<file path="config.mk">
export PLATFORM = ihp-sg13g2
export DESIGN_NAME = regfile_mp_flat
export DESIGN_NICKNAME = d
export VERILOG_FILES = /design/src/rtl/regfile_mp_if.sv /design/src/rtl/regfile_mp.sv /design/src/flat_wrapper.sv
export SDC_FILE = /design/constraint.sdc
export NUM_CORES = 2
export LEC_CHECK = 0
export BUFFER_PORTS_ARGS = -buffer_cell sg13g2_buf_2
export CAP_MARGIN = 25
export CORE_UTILIZATION = 32
export CTS_BUF_LIST = sg13g2_buf_16
export DETAILED_ROUTE_END_ITERATION = 8
export MAX_ROUTING_LAYER = Metal4
export SETUP_SLACK_MARGIN = 0.02
export SYNTH_ARGS = -nofsm -noshare
export SYNTH_HDL_FRONTEND = slang
export SYNTH_SLANG_ARGS = --single-unit
export TNS_END_PERCENT = 1
</file>
<file path="constraint.sdc">
create_clock -name clk -period 2.5 [get_ports clk]
set_input_delay 0.75 -clock clk [delete_from_list [all_inputs] [get_ports clk]]
set_output_delay 0.75 -clock clk [all_outputs]
set_load 0.05 [all_outputs]
</file>
<file path="src/rtl/regfile_mp_if.sv">
`default_nettype none
// +----------------------------------------------------------------------------+
// | regfile_mp_if : bundle of read, writeback, issue and flush signals for     |
// |                 regfile_mp                                                  |
// | Revision      : 1.0                                                         |
// +----------------------------------------------------------------------------+
interface regfile_mp_if #(
  parameter int DATA_WIDTH = 64,
  parameter int ADDR_WIDTH = 5,
  parameter int NUM_READ   = 2
);
  logic [NUM_READ-1:0]            rd_en;
  logic [NUM_READ*ADDR_WIDTH-1:0] rd_addr;
  logic [NUM_READ*DATA_WIDTH-1:0] rd_data;
  logic [NUM_READ-1:0]            rd_busy;
  logic                           wr_en;
  logic [ADDR_WIDTH-1:0]          wr_addr;
  logic [DATA_WIDTH-1:0]          wr_data;
  logic                           iss_en;
  logic [ADDR_WIDTH-1:0]          iss_addr;
  logic                           flush;

  modport master (
    output rd_en, rd_addr, wr_en, wr_addr, wr_data, iss_en, iss_addr, flush,
    input  rd_data, rd_busy
  );

  modport slave (
    input  rd_en, rd_addr, wr_en, wr_addr, wr_data, iss_en, iss_addr, flush,
    output rd_data, rd_busy
  );
endinterface
`default_nettype wire

</file>
<file path="src/rtl/regfile_mp.sv">
`default_nettype none
// +----------------------------------------------------------------------------+
// | regfile_mp : multi-read-port register file with write-first bypass and a   |
// |              per-register pending-write scoreboard                          |
// | Revision   : 1.0                                                            |
// +----------------------------------------------------------------------------+
module regfile_mp #(
  parameter int DATA_WIDTH = 64,
  parameter int ADDR_WIDTH = 5,
  parameter int NUM_READ   = 2,
  parameter int ZERO_REG   = 1
) (
  input  wire          clk,
  input  wire          reset_n,
  regfile_mp_if.slave  bus
);

  localparam int DEPTH = 2 ** ADDR_WIDTH;

  logic [DATA_WIDTH-1:0] mem_q [DEPTH];
  logic [DEPTH-1:0]      pend_q;
  logic [DEPTH-1:0]      pend_d;

  logic w_wr_ok;
  logic w_iss_ok;

  // Register 0 swallows writes and issues when it is hardwired to zero.
  assign w_wr_ok  = bus.wr_en  && !((ZERO_REG != 0) && (bus.wr_addr  == '0));
  assign w_iss_ok = bus.iss_en && !((ZERO_REG != 0) && (bus.iss_addr == '0));

  // Later assignments win: flush over issue over writeback.
  always_comb begin
    pend_d = pend_q;
    if (w_wr_ok) begin
      pend_d[bus.wr_addr] = 1'b0;
    end
    if (w_iss_ok) begin
      pend_d[bus.iss_addr] = 1'b1;
    end
    if (bus.flush) begin
      pend_d = '0;
    end
  end

  always_ff @(posedge clk or negedge reset_n) begin
    if (!reset_n) begin
      pend_q <= '0;
    end else begin
      pend_q <= pend_d;
    end
  end

  always_ff @(posedge clk or negedge reset_n) begin
    if (!reset_n) begin
      for (int i = 0; i < DEPTH; i++) begin
        mem_q[i] <= '0;
      end
    end else if (w_wr_ok) begin
      mem_q[bus.wr_addr] <= bus.wr_data;
    end
  end

  generate
    for (genvar i = 0; i < NUM_READ; i++) begin : g_rd
      logic [ADDR_WIDTH-1:0] w_addr;
      logic                  w_zero;
      logic                  w_hit;
      logic [DATA_WIDTH-1:0] rd_data_d;
      logic [DATA_WIDTH-1:0] rd_data_q;
      logic                  rd_busy_d;
      logic                  rd_busy_q;

      assign w_addr    = bus.rd_addr[i*ADDR_WIDTH +: ADDR_WIDTH];
      assign w_zero    = (ZERO_REG != 0) && (w_addr == '0);
      assign w_hit     = w_wr_ok && (bus.wr_addr == w_addr);
      assign rd_data_d = w_zero ? '0 : (w_hit ? bus.wr_data : mem_q[w_addr]);
      // Busy reflects the post-update scoreboard so same-cycle issue/writeback is seen.
      assign rd_busy_d = pend_d[w_addr];

      always_ff @(posedge clk or negedge reset_n) begin
        if (!reset_n) begin
          rd_data_q <= '0;
          rd_busy_q <= 1'b0;
        end else if (bus.rd_en[i]) begin
          rd_data_q <= rd_data_d;
          rd_busy_q <= rd_busy_d;
        end
      end

      assign bus.rd_data[i*DATA_WIDTH +: DATA_WIDTH] = rd_data_q;
      assign bus.rd_busy[i]                          = rd_busy_q;
    end
  endgenerate

endmodule
`default_nettype wire

</file>
<file path="src/flat_wrapper.sv">
// flat-port wrapper written by rule: the top's interface ports become plain ports
module regfile_mp_flat 
#(
  parameter int DATA_WIDTH = 64,
  parameter int ADDR_WIDTH = 5,
  parameter int NUM_READ   = 2,
  parameter int ZERO_REG   = 1
)
  (clk, reset_n, bus_rd_en, bus_rd_addr, bus_wr_en, bus_wr_addr, bus_wr_data, bus_iss_en, bus_iss_addr, bus_flush, bus_rd_data, bus_rd_busy);
  regfile_mp_if #(.DATA_WIDTH(DATA_WIDTH), .ADDR_WIDTH(ADDR_WIDTH), .NUM_READ(NUM_READ)) bus_i ();
  input  wire clk;
  input  wire reset_n;
  input wire logic [$bits(bus_i.rd_en)-1:0] bus_rd_en;
  input wire logic [$bits(bus_i.rd_addr)-1:0] bus_rd_addr;
  input wire logic [$bits(bus_i.wr_en)-1:0] bus_wr_en;
  input wire logic [$bits(bus_i.wr_addr)-1:0] bus_wr_addr;
  input wire logic [$bits(bus_i.wr_data)-1:0] bus_wr_data;
  input wire logic [$bits(bus_i.iss_en)-1:0] bus_iss_en;
  input wire logic [$bits(bus_i.iss_addr)-1:0] bus_iss_addr;
  input wire logic [$bits(bus_i.flush)-1:0] bus_flush;
  output wire logic [$bits(bus_i.rd_data)-1:0] bus_rd_data;
  output wire logic [$bits(bus_i.rd_busy)-1:0] bus_rd_busy;
  assign bus_i.rd_en = bus_rd_en;
  assign bus_i.rd_addr = bus_rd_addr;
  assign bus_i.wr_en = bus_wr_en;
  assign bus_i.wr_addr = bus_wr_addr;
  assign bus_i.wr_data = bus_wr_data;
  assign bus_i.iss_en = bus_iss_en;
  assign bus_i.iss_addr = bus_iss_addr;
  assign bus_i.flush = bus_flush;
  assign bus_rd_data = bus_i.rd_data;
  assign bus_rd_busy = bus_i.rd_busy;
  regfile_mp #(.DATA_WIDTH(DATA_WIDTH), .ADDR_WIDTH(ADDR_WIDTH), .NUM_READ(NUM_READ), .ZERO_REG(ZERO_REG)) u_core (.clk(clk), .reset_n(reset_n), .bus(bus_i));
endmodule
</file>
==> run_results.csv <==
group,metric,value,unit
hold_path,hp-start,"u_core.g_rd[1].rd_data_q[2]$_DFFE_PN0P_",
timing,tightest_slew,1.04,ns
floorplanning,die_h,846,µm
hold_path,min_path_type,"register to register",
critical_path,endpoint_kind,"register",
timing,hold_viol,0,
clocking,clkTransAtPathRegs,0.02,ns
critical_path,crit_path_start,"bus_wr_addr[0]",
power_and_ir_drop,ir_worst_vdd,19.4,mV
floorplanning,die_w,846,µm
critical_path,worstPathCellList,"buf_2, nor2_2, nand2_2, o21ai_1, nor4_2, buf_8, nor2_2, buf_1, nand2_1, nand2_1",
synth,postSynthCellCount,7887,
critical_path,critPathArrivalTime,2.82,ns
synth,yosysSeqAreaShare,0.500,
synth,yosys_warnings,1,
clocking,clock-root-buffer,"buf_16",
clocking,insertion_delay,0.45,ns
timing,report.final.slew_viol_count,0,
timing,finalCritPeriodShare,0.996,
synth,synth_area,210000,µm²
floorplanning,nWellTaps,0,
synth,syn_nets,7978,
route,drtAntennaViolNets,0,
synth,synth_comb_area_leader,"multiplexers",
floorplanning,ioPinCount,221,
timing,min_period,2.49,ns
cells_and_area,final_cell_mix,"mux2_1, dfrbpq_1, buf_1, mux4_1, buf_2",
timing,skew,0.0126,ns
timing,setup_viol,0,
route,drtIter0Drc,5233,
cells_and_area,final_common_cell,"mux2_1",
route,wirelength,576000,µm
synth,syn_area_per_cell,26.7,µm²
job,cap_violations,0,
timing,tns,0,ns
critical_path,cp_max_fo,8,
timing,slew_headroom,0.584,
placed_design,place.gp.congestion,0.606,
grt,grt_pass1_wl,802000,µm
clocking,cts_sinks,2146,
synth,synth-compound-area-share,0.0291,
synth,synth-xor-area-share,0.000828,
synth,ys.flop_type,"dfrbpq_1",
floorplanning,coreArea,656000,µm²
critical_path,crit_type,"input port to register",
placed_design,dp_slack,-0.409,ns
route,vias_per_cell,8.20,
grt,grt_pass1_vias,83000,
critical_path,rr_endpoint,"u_core.g_rd[0].rd_data_q[21]$_DFFE_PN0P_",
timing,setup_ws,0.0107,ns
synth,synthSimpleGateAreaFrac,0.0315,
timing,holdWs,0.288,ns
clocking,numCtsBuffers,342,
placed_design,portBuffers,220,
grt,gr-total-overflow,0,
clocking,cts_setup_buffers,0,
grt,grt_max_degree,9,
synth,ys_seq_elements,2146,
floorplanning,die_area,716000,µm²
critical_path,max_stage_delay,0.43,ns
placed_design,hpwl,440000,µm
clocking,cts_tree,"done",
power_and_ir_drop,leakagePower,28000,nW
clocking,postCtsHoldBufs,0,
critical_path,worst_path_max_delay_cell,"buf_1",
route,route.detailed.drc,0,
critical_path,reg2reg_depth,7,
grt,antenna_found_initial,13,
run_status,outcome,"finished, violations left",
hold_path,min_to,"u_core.g_rd[1].rd_data_q[2]$_DFFE_PN0P_",
critical_path,r2r-start,"u_core.mem_q[1301]$_DFFE_PN0P_",
critical_path,start_kind,"input port",
timing,fmax,402,MHz
synth,muxShareOfSynthArea,0.385,
cells_and_area,drive_gt1_frac,0.170,
synth,netlist-cell-type-count,38,
critical_path,crit_required,2.83,ns
placed_design,dp.cells,9122,
route,wl_per_cell,60.5,µm
cells_and_area,fin_cells,9529,
grt,grtUsageTotal,0.137,
clocking,htreeDepth,6,
floorplanning,rows,214,
cells_and_area,fin_util,0.369,
cells_and_area,num-nets-final,9557,
clocking,cts-resized-gates,0,
timing,fanout_violations,2,
power_and_ir_drop,p_per_area,444,nW/µm²
clocking,clockBufferDepth,4,
floorplanning,start_util,0.321,
hold_path,holdPathStages,2,
route,first_pass_iters,6,
critical_path,ff2ff_setup_slack,1.03,ns
timing,rsz0062_at_grt,"no",
route,vias,78200,
cells_and_area,syn_to_final_growth,15.0,%
run_status,violations,"max-fanout violations",
-- critical path: cells and delay by family --
kind,cells,cell delay (ns)
AND/OR/NAND/NOR,6,0.92
AO/OA/AOI/OAI,1,0.42
buffers and inverters,3,0.72
-- registers in the layout, summed over array words and instances (netlist names) --
name / cells
u_core.g_rd.rd_data_q: 128
u_core.g_rd.rd_busy_q: 2
u_core.pend_q: 32
u_core.mem_q: 1984
-- layout make-up --
cell class / count / area (µm²)
antenna: 12 / 65.3
clock buffer: 394 / 17900
clock inverter: 1 / 5.44
fill: 38200 / 414000
inverter: 114 / 624
multi-input combinational: 4636 / 93900
sequential: 2146 / 105000
timing repair buffer: 2226 / 24400
-- Yosys cell counts (3+ instances only) --
library cell  number  area [µm²]
nand3_1           99         898
nand2b_1          79         717
o21ai_1          178        1610
nand2_1          118         856
buf_4            177        2570
nor3_1            15         136
mux4_1          1032       39300
buf_2            370        3360
nand4_1            8        87.1
nor3_2             3        49.0
nor2b_1           21         191
a21oi_1          127        1150
nor2b_2            4        50.8
nand2_2           31         337
and2_1            78         708
nor4_1             4        43.5
inv_1            112         610
buf_16            13         590
a221oi_1          83        1200
buf_8             70        1650
or3_1              3        38.1
xor2_1             6        87.1
nor2_2             4        43.5
buf_1            361        2620
nor4_2            45         980
a21o_1             5        63.5
mux2_1          2297       41700
or2_1              3        27.2
dfrbpq_1        2146      105000
xnor2_1            6        87.1
nor2_1           187        1360
a22oi_1          192        2080
-- metrics by stage --
stage / cell area, µm² / power, mW
floorplan: 210000 / 67.9
global placement: 224000 / 72.7
detailed placement: 224000 / 73.2
CTS: 242000 / 107
global route: 242000 / 110
finish: 242000 / 108
-- power by group --
group | switching [mW] | internal (mW)
logic | 6.01 | 8.47
clock network | 11.5 | 22.9
registers | 3.57 | 55.1
-- how the worst max path moves through the flow --
stage | end | slack [ns] | cells past startpoint
floorplan | u_core.g_rd[0].rd_data_q[15]$_DFFE_PN0P_ | 0.52 | 8
global placement | u_core.g_rd[1].rd_data_q[9]$_DFFE_PN0P_ | -0.43 | 10
detailed placement | u_core.mem_q[1689]$_DFFE_PN0P_ | -0.41 | 8
CTS | u_core.mem_q[1689]$_DFFE_PN0P_ | 0.19 | 8
global route | u_core.g_rd[0].rd_busy_q$_DFFE_PN0P_ | 0.08 | 9
finish | u_core.g_rd[1].rd_data_q[9]$_DFFE_PN0P_ | 0.01 | 10
-- logic make-up (layout without fill, tap and decap cells) --
family / Yosys count / after routing
other: 0 / 12
XOR/XNOR: 12 / 12
flip-flops: 2146 / 2146
multiplexers: 3329 / 3329
AO/OA/AOI/OAI: 585 / 585
buffers and inverters: 1105 / 2735
AND/OR/NAND/NOR: 710 / 710
-- routing by layer --
layer	track usage	wire (µm)	vias to the layer above
Metal1	-	-	36000
Metal2	0.235	291000	39900
Metal3	0.166	266000	2223
Metal4	0.00367	19700	0
Metal5	-	0	-
No activity file was read; power rests on OpenSTA's default activity.
